$ cat config.mk
export PLATFORM = ihp-sg13g2
export DESIGN_NAME = ws2812_frame_streamer_flat
export DESIGN_NICKNAME = d
export VERILOG_FILES = /design/src/rtl/ws2812_pkg.sv /design/src/rtl/ws2812_frame_streamer_if.sv /design/src/rtl/ws2812_bit_encoder.sv /design/src/rtl/ws2812_frame_streamer.sv /design/src/flat_wrapper.sv
export SDC_FILE = /design/constraint.sdc
export NUM_CORES = 1
export LEC_CHECK = 0
export BUFFER_PORTS_ARGS = -buffer_cell sg13g2_buf_2
export CAP_MARGIN = 20
export CORE_UTILIZATION = 30
export CTS_BUF_LIST = sg13g2_buf_8
export DETAILED_ROUTE_END_ITERATION = 6
export HOLD_SLACK_MARGIN = 0.06
export REMOVE_ABC_BUFFERS = 1
export SYNTH_ARGS = -nofsm -noshare
export SYNTH_HDL_FRONTEND = slang
export SYNTH_SLANG_ARGS = --single-unit
$ cat constraint.sdc
create_clock -name clk -period 4.2 [get_ports clk]
set_input_delay 0.84 -clock clk [delete_from_list [all_inputs] [get_ports clk]]
set_output_delay 0.84 -clock clk [all_outputs]
set_load 0.02 [all_outputs]
$ cat src/rtl/ws2812_pkg.sv
// ws2812 streamer shared types and defaults.
// Timing defaults assume a 50 MHz clock.
package ws2812_pkg;

  typedef enum logic [1:0] {
    IDLE,
    PREFETCH,
    SEND,
    LATCH
  } state_t;

  localparam int BITS_PER_LED = 24;

  localparam int DEF_MAX_POS   = 16;
  localparam int DEF_T0H       = 20;
  localparam int DEF_T1H       = 40;
  localparam int DEF_BIT       = 63;
  localparam int DEF_RESET     = 3000;
  localparam int DEF_PREFETCH  = 2;

  function automatic int width_of(input int n);
    return (n > 1) ? $clog2(n) : 1;
  endfunction

  function automatic int max3(input int a, input int b, input int c);
    int m;
    m = (a > b) ? a : b;
    return (m > c) ? m : c;
  endfunction

endpackage

$ cat src/rtl/ws2812_frame_streamer_if.sv
// Pixel fetch bus between the streamer and the core.
// The streamer drives the index, the core returns GRB.
interface ws2812_frame_streamer_if #(
  parameter int LED_W = 4
);

  logic [LED_W-1:0] current_led;
  logic [7:0]       led_green_intensity;
  logic [7:0]       led_red_intensity;
  logic [7:0]       led_blue_intensity;

  modport master (
    output current_led,
    input  led_green_intensity,
    input  led_red_intensity,
    input  led_blue_intensity
  );

  modport slave (
    input  current_led,
    output led_green_intensity,
    output led_red_intensity,
    output led_blue_intensity
  );

endinterface

$ cat src/rtl/ws2812_bit_encoder.sv
// One WS2812 bit period: counter plus T0H/T1H compare.
// start begins a new bit; bit_done flags its last cycle.
module ws2812_bit_encoder
  import ws2812_pkg::*;
#(
  parameter int T0H_CYCLES = DEF_T0H,
  parameter int T1H_CYCLES = DEF_T1H,
  parameter int BIT_CYCLES = DEF_BIT
) (
  input  logic clk,
  input  logic rst_n,
  input  logic start,
  input  logic bit_val,
  output logic data_out,
  output logic bit_done
);

  localparam int BW = width_of(BIT_CYCLES);

  logic [BW-1:0] cnt_q, cnt_d, thr;
  logic          val_q, val_d;
  logic          act_q, act_d;
  logic          out_d;

  assign bit_done = act_q && (cnt_q == BW'(BIT_CYCLES - 1));

  always_comb begin
    cnt_d = cnt_q + 1'b1;
    val_d = val_q;
    act_d = act_q;
    if (start) begin
      cnt_d = '0;
      val_d = bit_val;
      act_d = 1'b1;
    end else if (bit_done || !act_q) begin
      cnt_d = '0;
      act_d = 1'b0;
    end
    thr   = val_d ? BW'(T1H_CYCLES) : BW'(T0H_CYCLES);
    // line level is precomputed so data_out stays a flop
    out_d = act_d && (cnt_d < thr);
  end

  always_ff @(posedge clk or negedge rst_n) begin
    if (!rst_n) begin
      cnt_q    <= '0;
      val_q    <= 1'b0;
      act_q    <= 1'b0;
      data_out <= 1'b0;
    end else begin
      cnt_q    <= cnt_d;
      val_q    <= val_d;
      act_q    <= act_d;
      data_out <= out_d;
    end
  end

endmodule

$ cat src/rtl/ws2812_frame_streamer.sv
// Scans the core's pixels and streams them as WS2812 frames.
// current_led runs one LED ahead so LED words follow gap-free.
module ws2812_frame_streamer
  import ws2812_pkg::*;
#(
  parameter int MAX_POS         = DEF_MAX_POS,
  parameter int T0H_CYCLES      = DEF_T0H,
  parameter int T1H_CYCLES      = DEF_T1H,
  parameter int BIT_CYCLES      = DEF_BIT,
  parameter int RESET_CYCLES    = DEF_RESET,
  parameter int PREFETCH_CYCLES = DEF_PREFETCH
) (
  input  logic clk,
  input  logic rst_n,
  input  logic update_frame,
  ws2812_frame_streamer_if.master pix,
  output logic data_out,
  output logic busy,
  output logic frame_done
);

  localparam int LW = width_of(MAX_POS);
  localparam int CW = width_of(
    max3(BIT_CYCLES, RESET_CYCLES, PREFETCH_CYCLES));

  localparam logic [LW-1:0] LAST = LW'(MAX_POS - 1);
  localparam logic [LW-1:0] FIRST_NEXT =
    (MAX_POS > 1) ? LW'(1) : LW'(0);

  state_t        st_q, st_d;
  logic [CW-1:0] cnt_q, cnt_d;
  logic [23:0]   sh_q, sh_d, px;
  logic [4:0]    bi_q, bi_d;
  logic [LW-1:0] li_q, li_d;
  logic [LW-1:0] cl_q, cl_d;
  logic          pend_q, pend_d;
  logic          busy_d, fd_d;
  logic          start, bit_val, bit_done;
  int            nx;

  assign px = {pix.led_green_intensity,
               pix.led_red_intensity,
               pix.led_blue_intensity};

  assign pix.current_led = cl_q;

  always_comb begin
    st_d   = st_q;
    cnt_d  = cnt_q;
    sh_d   = sh_q;
    bi_d   = bi_q;
    li_d   = li_q;
    cl_d   = cl_q;
    pend_d = pend_q;
    start  = 1'b0;
    nx     = 0;
    if (update_frame && st_q != IDLE) pend_d = 1'b1;
    unique case (st_q)
      IDLE: begin
        cl_d = '0;
        if (update_frame) begin
          st_d  = PREFETCH;
          cnt_d = '0;
        end
      end
      PREFETCH: begin
        cnt_d = cnt_q + 1'b1;
        if (cnt_q == CW'(PREFETCH_CYCLES - 1)) begin
          st_d  = SEND;
          sh_d  = px;
          li_d  = '0;
          bi_d  = 5'd23;
          cnt_d = '0;
          cl_d  = FIRST_NEXT;
          start = 1'b1;
        end
      end
      SEND: begin
        if (bit_done) begin
          if (bi_q != 5'd0) begin
            bi_d  = bi_q - 1'b1;
            start = 1'b1;
          end else if (li_q != LAST) begin
            // inputs now hold LED li_q+1; ask for the one after
            sh_d  = px;
            li_d  = li_q + 1'b1;
            bi_d  = 5'd23;
            nx    = int'(li_q) + 2;
            cl_d  = (nx > MAX_POS - 1) ? LAST : LW'(nx);
            start = 1'b1;
          end else begin
            st_d  = LATCH;
            cnt_d = '0;
            cl_d  = '0;
          end
        end
      end
      LATCH: begin
        cnt_d = cnt_q + 1'b1;
        cl_d  = '0;
        if (cnt_q == CW'(RESET_CYCLES - 1)) begin
          cnt_d = '0;
          if (pend_q || update_frame) begin
            st_d   = PREFETCH;
            pend_d = 1'b0;
          end else begin
            st_d = IDLE;
          end
        end
      end
      default: st_d = IDLE;
    endcase
    bit_val = sh_d[bi_d];
    busy_d  = (st_d != IDLE);
    fd_d    = (st_d == LATCH) &&
              (cnt_d == CW'(RESET_CYCLES - 1));
  end

  always_ff @(posedge clk or negedge rst_n) begin
    if (!rst_n) begin
      st_q       <= IDLE;
      cnt_q      <= '0;
      sh_q       <= '0;
      bi_q       <= '0;
      li_q       <= '0;
      cl_q       <= '0;
      pend_q     <= 1'b0;
      busy       <= 1'b0;
      frame_done <= 1'b0;
    end else begin
      st_q       <= st_d;
      cnt_q      <= cnt_d;
      sh_q       <= sh_d;
      bi_q       <= bi_d;
      li_q       <= li_d;
      cl_q       <= cl_d;
      pend_q     <= pend_d;
      busy       <= busy_d;
      frame_done <= fd_d;
    end
  end

  ws2812_bit_encoder #(
    .T0H_CYCLES (T0H_CYCLES),
    .T1H_CYCLES (T1H_CYCLES),
    .BIT_CYCLES (BIT_CYCLES)
  ) u_enc (
    .clk      (clk),
    .rst_n    (rst_n),
    .start    (start),
    .bit_val  (bit_val),
    .data_out (data_out),
    .bit_done (bit_done)
  );

endmodule
$ cat src/flat_wrapper.sv
// flat-port wrapper written by rule: the top's interface ports become plain ports
module ws2812_frame_streamer_flat import ws2812_pkg::*;
#(
  parameter int MAX_POS         = DEF_MAX_POS,
  parameter int T0H_CYCLES      = DEF_T0H,
  parameter int T1H_CYCLES      = DEF_T1H,
  parameter int BIT_CYCLES      = DEF_BIT,
  parameter int RESET_CYCLES    = DEF_RESET,
  parameter int PREFETCH_CYCLES = DEF_PREFETCH
)
  (clk, rst_n, update_frame, data_out, busy, frame_done, pix_current_led, pix_led_green_intensity, pix_led_red_intensity, pix_led_blue_intensity);
  ws2812_frame_streamer_if pix_i ();
  input  logic clk;
  input  logic rst_n;
  input  logic update_frame;
  output logic data_out;
  output logic busy;
  output logic frame_done;
  output wire logic [$bits(pix_i.current_led)-1:0] pix_current_led;
  input wire logic [$bits(pix_i.led_green_intensity)-1:0] pix_led_green_intensity;
  input wire logic [$bits(pix_i.led_red_intensity)-1:0] pix_led_red_intensity;
  input wire logic [$bits(pix_i.led_blue_intensity)-1:0] pix_led_blue_intensity;
  assign pix_current_led = pix_i.current_led;
  assign pix_i.led_green_intensity = pix_led_green_intensity;
  assign pix_i.led_red_intensity = pix_led_red_intensity;
  assign pix_i.led_blue_intensity = pix_led_blue_intensity;
  ws2812_frame_streamer #(.MAX_POS(MAX_POS), .T0H_CYCLES(T0H_CYCLES), .T1H_CYCLES(T1H_CYCLES), .BIT_CYCLES(BIT_CYCLES), .RESET_CYCLES(RESET_CYCLES), .PREFETCH_CYCLES(PREFETCH_CYCLES)) u_core (.clk(clk), .rst_n(rst_n), .update_frame(update_frame), .pix(pix_i), .data_out(data_out), .busy(busy), .frame_done(frame_done));
endmodule
==> run summary, run 1 <==
post-DP HPWL: 8600 um
global-route wire length before repair: 18000 um
Well Taps: 0
flops & latches, synth: 63
Hold Path Class: reg -> reg
width of the die: 180 um
fmax: 405 MHz
Ys Warns: 1
Final ANT Viol Nets: 0
DR WL Metal4: 263 um
die area: 32300 um^2
post-CTS sizing: 0
worst setup path class: reg -> reg
failing checks: fanout limit
wire per inst: 26.5 um
Worst-path clk slew: 0.03 ns
fin cells: 420
Final Instance Area: 6970 um^2
drc violations: 0
RSZ-0062 raised after global routing: false
CP endpoint kind: flop
Rel. slew slack: 82.4%
max incr delay on CP: 0.39 ns
Mapped Cells: 361
share of post-route cells with drive strength above 1: 14.5%
I/O pin count: 34
Final Skew: 0.00281 ns
setup TNS: 0 ns
Max Root-Sink Buffers: 2
vias per inst: 6.68
r2r startpoint: u_core.u_enc.cnt_q[3]
CP arrival: 2.58 ns
Pwr Total: 2160 uW
Initial DRC Count: 84
area grow syn2layout: 10.9%
hold buffers post-CTS: 0
site row count: 37
crit path launch: u_core.u_enc.cnt_q[3]
Psw: 531 uW
latest clock arrival within the worst-skew pair: 0.22 ns
via count: 2804
fin. max-slew vios: 0
Net count, final: 448
CTS tree: done
Chip Height: 180 um
max-fanout violation count: 1
Fin. Hold Viols: 0
Sw Share: 24.6%
pwr dens: 310 nW/um^2
Peak VDD IR: 2.51 mV
vias in the first global route: 2900
initial core utilization: 31.1%
Storage cell area: 3090 um^2
Avg Inst Size Synth: 17.4 um^2
CP max stage cell: nor4_2
Seq pwr share: 54.7%
combinational power share: 24.0%
Syn Std Cell Area: 6290 um^2
initial antenna violation count: 0
Port Buffers: 33
drt pass-1 iters: 4
DP Area: 6570 um^2
routed wire length on Metal3: 5150 um
area of the multi-input gates: 2910 um^2
Setup Fix Bufs, Post-CTS: 0
Cell Int Power: 1630 uW
GRT Total Usage: 4.90%
total grt overflow: 0
routed wire length: 11100 um
cells on worst reg2reg path: 11
Worst Path Max Fanout: 8
Distinct cells, synth: 35
# clock sinks: 63
Filler cells: 1295
critical-path cell list: nand4_1 > nor4_2 > a22oi_1 > buf_1 > buf_1 > mux2_1 > mux2_1 > a221oi_1 > or2_1 > a21oi_1 > and2_1
Placeable Area: 20200 um^2
status: complete, but fails checks
H-tree depth: 4
largest net degree at the start of global routing: 17
Hold Crit Depth: 2
setup violators final: 0
part of the cycle the worst path needs: 58.9%
RePlAce Congestion: 0.476
RR Endpoint: u_core.u_enc.val_q
# diodes: 0
Critical Path Sink: u_core.u_enc.val_q
Post-Route Utilization: 34.5%
Worst EP required: 4.31 ns
min cycle time layout: 2.47 ns
Root Driver: buf_8
Seq/Total Area, Yosys: 49.1%
Clock power frac: 21.3%
Slew @ Worst Pin: 0.440 ns
Leak: 0.863 uW
CP startpoint kind: flop
# placed instances: 402
Num CTS Buffers: 17
max-cap viol count: 0
Metal2 WL: 5700 um
r2r setup slk: 1.73 ns
[cells in the mapped netlist]
cell type / count / area share [%]
a21o_1: 16 / 3.2
a21oi_1: 23 / 3.3
a21oi_2: 1 / 0.23
a221oi_1: 8 / 1.8
a22oi_1: 13 / 2.2
and2_1: 13 / 1.9
and3_1: 2 / 0.40
and4_1: 1 / 0.23
buf_1: 5 / 0.58
buf_2: 3 / 0.43
buf_4: 1 / 0.23
buf_8: 4 / 1.5
dfrbpq_1: 63 / 49
inv_1: 20 / 1.7
inv_4: 1 / 0.17
mux2_1: 29 / 8.4
nand2_1: 22 / 2.5
nand2_2: 3 / 0.52
nand2b_1: 9 / 1.3
nand3_1: 13 / 1.9
nand3b_1: 7 / 1.4
nand4_1: 9 / 1.6
nor2_1: 22 / 2.5
nor2b_1: 6 / 0.87
nor3_1: 14 / 2.0
nor3_2: 1 / 0.26
nor4_1: 6 / 1.0
nor4_2: 4 / 1.4
o21ai_1: 19 / 2.7
or2_1: 8 / 1.2
or2_2: 1 / 0.17
or3_1: 3 / 0.61
or4_1: 1 / 0.23
xnor2_1: 8 / 1.8
xor2_1: 2 / 0.46
[kinds of logic (layout without fill, tap and decap cells)]
kind of cell	count (synthesis)	in the layout	synth area share [%]
AO/OA/AOI/OAI	80	80	13.6
XOR/XNOR	10	10	2.31
multiplexers	29	29	8.37
AND/OR/NAND/NOR	145	145	22.0
buffers and inverters	34	93	4.65
flip-flops	63	63	49.1
[per-stage QoR]
stage	setup WS (ns)	hold WS, ns
after floorplan	1.83	0.263
after global placement	1.86	0.276
after detailed placement	1.74	0.277
after CTS	1.70	0.285
after global routing	1.50	0.305
final	1.73	0.283
[worst min-delay path by stage]
stage | startpoint | end
global route | u_core.pix.current_led[0] | u_core.pix.current_led[0]
finish | u_core.pix.current_led[0] | u_core.pix.current_led[0]
detailed placement | u_core.pix.current_led[0] | u_core.pix.current_led[0]
CTS | u_core.pix.current_led[0] | u_core.pix.current_led[0]
floorplan | u_core.u_enc.cnt_q[0] | u_core.u_enc.cnt_q[0]
global placement | u_core.pix.current_led[0] | u_core.pix.current_led[0]
[layout by cell type (no fill, tap or decap), drive strengths merged, types with 3 or more instances in the layout]
cell	count
a21o	16
a21oi	24
a221oi	8
a22oi	13
and2	13
buf	71
dfrbpq	63
inv	22
mux2	29
nand2	25
nand2b	9
nand3	13
nand3b	7
nand4	9
nor2	22
nor2b	6
nor3	15
nor4	10
o21ai	19
or2	9
or3	3
xnor2	8
[power by group through the flow]
stage                     sequential [uW]  combinational [uW]  clock, uW
after global routing                 1200                 575        493
after detailed placement             1190                 515          0
after CTS                            1180                 519        469
final                                1180                 519        460
after floorplan                      1160                 390          0
after global placement               1180                 511          0
[routing by layer]
layer | global-route usage [%] | part of all wire (%)
Metal5 | 0 | 0
Metal4 | 0.0699 | 2.4
Metal2 | 11.7 | 51
Metal3 | 8.20 | 46
[registers in the layout (all words and copies together), names as in the netlist]
| name | count |
|---|---|
| u_core.sh_q | 24 |
| u_core.u_enc.cnt_q | 6 |
| u_core.bi_q | 5 |
| u_core.pend_q | 1 |
| u_core.cnt_q | 12 |
| u_core.u_enc.act_q | 1 |
| u_core.pix.current_led | 4 |
| u_core.st_q | 2 |
| u_core.u_enc.data_out | 1 |
| u_core.busy | 1 |
| u_core.li_q | 4 |
| u_core.u_enc.val_q | 1 |
| u_core.frame_done | 1 |
[final cells by class]
type                    count  share of cell area, %
inverters                  21                   1.72
flip-flops and latches     63                   44.3
repair buffers             54                   6.48
clock inverters             1                 0.0780
clock buffers              17                   5.75
multi-input cells         264                   41.7
[critical path: cells and delay by family, from the launching register on]
kind	cells	cell delay [ns]
multiplexers	2	0.29
buffers and inverters	2	0.41
AO/OA/AOI/OAI	3	0.51
AND/OR/NAND/NOR	4	0.92
flip-flops	1	0.23
Note: power is estimated with default switching activity, not from simulation.
==> inputs of run 2 (changes only) <==
- ABC_AREA: default -> 1
- clock period: 4.2 -> 2 ns (I/O delays scaled with it)
==> run 2 against run 1 <==
Effect of this change: the flow still finishes with violations (fanout limit); setup slack worse by 1.5 ns; flip-flop and latch count is the same; clock skew up 0.0023 ns; sequential share of layout area is 2.1 points lower; clock power up 110%; die area grew 1.7%; area after synthesis increased by 2.1%; routed wire length rose by 3.7%; worst hold slack about the same; critical path type unchanged; largest power group unchanged; highest routed layer unchanged.
==> run summary, run 2 <==
status: complete, but fails checks
failing checks: fanout limit
Avg Inst Size Synth: 13.9 um^2
Ys Warns: 1
hold buffers post-CTS: 0
cells on worst reg2reg path: 18
initial core utilization: 30.6%
largest net degree at the start of global routing: 17
Port Buffers: 33
GRT Total Usage: 4.94%
r2r setup slk: 0.20 ns
global-route wire length before repair: 19000 um
setup violators final: 0
CP startpoint kind: flop
Distinct cells, synth: 29
Worst EP required: 2.10 ns
drt pass-1 iters: 4
Filler cells: 1405
Leak: 0.880 uW
area grow syn2layout: 14.0%
min cycle time layout: 1.80 ns
Hold Path Class: reg -> reg
site row count: 38
max-fanout violation count: 1
Net count, final: 572
Mapped Cells: 463
Slew @ Worst Pin: 0.265 ns
total grt overflow: 0
ys flop type: dfrbpq_1
CP endpoint kind: flop
fin. max-slew vios: 0
# diodes: 0
Final ANT Viol Nets: 0
Storage cell area: 3090 um^2
Hold Crit Depth: 1
post-synth top area share: 48.1%
RSZ-0062 raised after global routing: true
CP arrival: 1.90 ns
vias in the first global route: 3238
# placed instances: 521
die area: 32900 um^2
Peak VDD IR: 7.93 mV
vias per inst: 5.60
Num CTS Buffers: 17
routed wire length: 11500 um
commonest non-fill, non-tap cell in the layout: inv_1
CTS tree: done
Well Taps: 0
biggest regs: u_core.sh_q x24, u_core.cnt_q x12, u_core.u_enc.cnt_q x6
Chip Height: 181 um
Syn Std Cell Area: 6420 um^2
smallest hold slack: 0.282 ns
I/O pin count: 34
Top reg by flops: u_core.sh_q
Initial DRC Count: 128
share of post-route cells with drive strength above 1: 16.4%
max reg flops: 24
H-tree depth: 4
via count: 3044
part of the cycle the worst path needs: 90.1%
wire per inst: 21.2 um
Post-Route Utilization: 34.9%
max-cap viol count: 0
worst setup path class: reg -> reg
Pwr Total: 2690 uW
# clock sinks: 63
Final Skew: 0.00513 ns
Root Driver: buf_8
Fin. Hold Viols: 0
Seq/Total Area, Yosys: 48.1%
top cells by count, synth: inv_1 (82), nand2_1 (75), dfrbpq_1 (63), nor2_1 (43), nand3_1 (30)
commonest non-fill, non-tap cells in the layout: inv_1 (83), nand2_1 (75), dfrbpq_1 (63)
Worst-path clk slew: 0.03 ns
drc violations: 0
fin cells: 544
RePlAce Congestion: 0.483
fmax: 555 MHz
most frequent cell after synthesis: inv_1
initial antenna violation count: 0
Max Root-Sink Buffers: 2
flops & latches, synth: 63
Placeable Area: 21000 um^2
latest clock arrival within the worst-skew pair: 0.22 ns
Synth area leader: dfrbpq_1
pwr dens: 368 nW/um^2
Rel. slew slack: 89.4%
width of the die: 181 um
top post-synthesis cells by area: dfrbpq_1 (48%), nand2_1 (8.5%), inv_1 (7.0%), nor2_1 (4.9%), nand3_1 (4.2%)
Worst Path Max Fanout: 8
post-DP HPWL: 9020 um
area of the multi-input gates: 2770 um^2
-- run 2: cell count changes in the layout (fill, tap and decap cells not counted), sizes merged, moves of 9 or more --
cell / before / now
nand3: 13 / 30
o21ai: 19 / 28
a22oi: 13 / 4
and2: 13 / 1
nand2b: 9 / 27
nor4: 10 / 0
nand2: 25 / 85
a21o: 16 / 2
mux2: 29 / 1
buf: 71 / 88
nor2: 22 / 53
inv: 22 / 84
or2: 9 / 0
-- run 2: area by class of cell --
type,instances,share of cell area (%)
Sequential cell,63,42.2
Multi-Input combinational cell,309,37.8
Timing Repair Buffer,71,8.33
Inverter,83,6.20
Clock buffer,17,5.48
Clock inverter,1,0.0743
-- run 2: worst paths after layout --
path                                              end             startpoint
worst max-delay path            u_core.u_enc.data_out        u_core.cnt_q[9]
worst min-delay path            u_core.u_enc.cnt_q[0]  u_core.u_enc.cnt_q[0]
worst max register to register  u_core.u_enc.data_out        u_core.cnt_q[9]
worst min register to register  u_core.u_enc.cnt_q[0]  u_core.u_enc.cnt_q[0]
max in group asynchronous             u_core.cnt_q[4]                  rst_n
min in group asynchronous             u_core.sh_q[15]                  rst_n
-- run 2: metrics by stage --
stage	TNS, ns	area [um^2]	setup slack (ns)
after CTS	0	7270	0.130
after global placement	0	6870	0.191
after floorplan	0	6300	0.0167
final	0	7320	0.197
after global routing	-0.000889	7320	-0.000889
after detailed placement	0	6870	0.137
-- run 2: timing repair --
action | CTS | global route
resized for setup | 0 | 3
setup buffers | 0 | 5
endpoints found under the setup margin | 0 | 1
-- run 2: cells by family (layout without fill, tap and decap cells) --
family                    Yosys count  count (layout)  share of synthesized area (%)
and+or+nand+nor                   242             242                           32.8
buffers and inverters              91             172                           8.96
AOI/OAI and AO/OA                  63              63                           9.21
DFF                                63              63                           48.1
xor gates and xnor gates            3               3                          0.678
muxes                               1               1                          0.283
-- run 2: per-layer routing --
layer	track usage, %	wire length, um	up-vias
Metal5	0	0	-
Metal4	0.123	174	0
Metal3	8.00	5030	38
Metal2	12.1	6320	1325
Metal1	-	-	1681
-- run 2: where the power goes --
part,total (uW),switching [uW],internal (uW)
logic,47.0,22.3,24.7
registers,1680,0,1680
clock network,965,346,618
total,2690,369,2320
-- run 2: worst max-delay path, cell delays in order (launching register included) --
cell	delay, ns
dfrbpq_1	0.21
nor2_1	0.12
nand2_1	0.07
nor2_1	0.07
nand3_1	0.16
buf_2	0.12
buf_2	0.11
buf_2	0.13
nand3b_1	0.07
nand2_1	0.09
nand2_1	0.05
nand3_1	0.08
nand3_1	0.05
nand3_1	0.08
a21oi_1	0.08
nand2_1	0.07
nand2_2	0.04
nor2b_2	0.03
nor2b_1	0.04
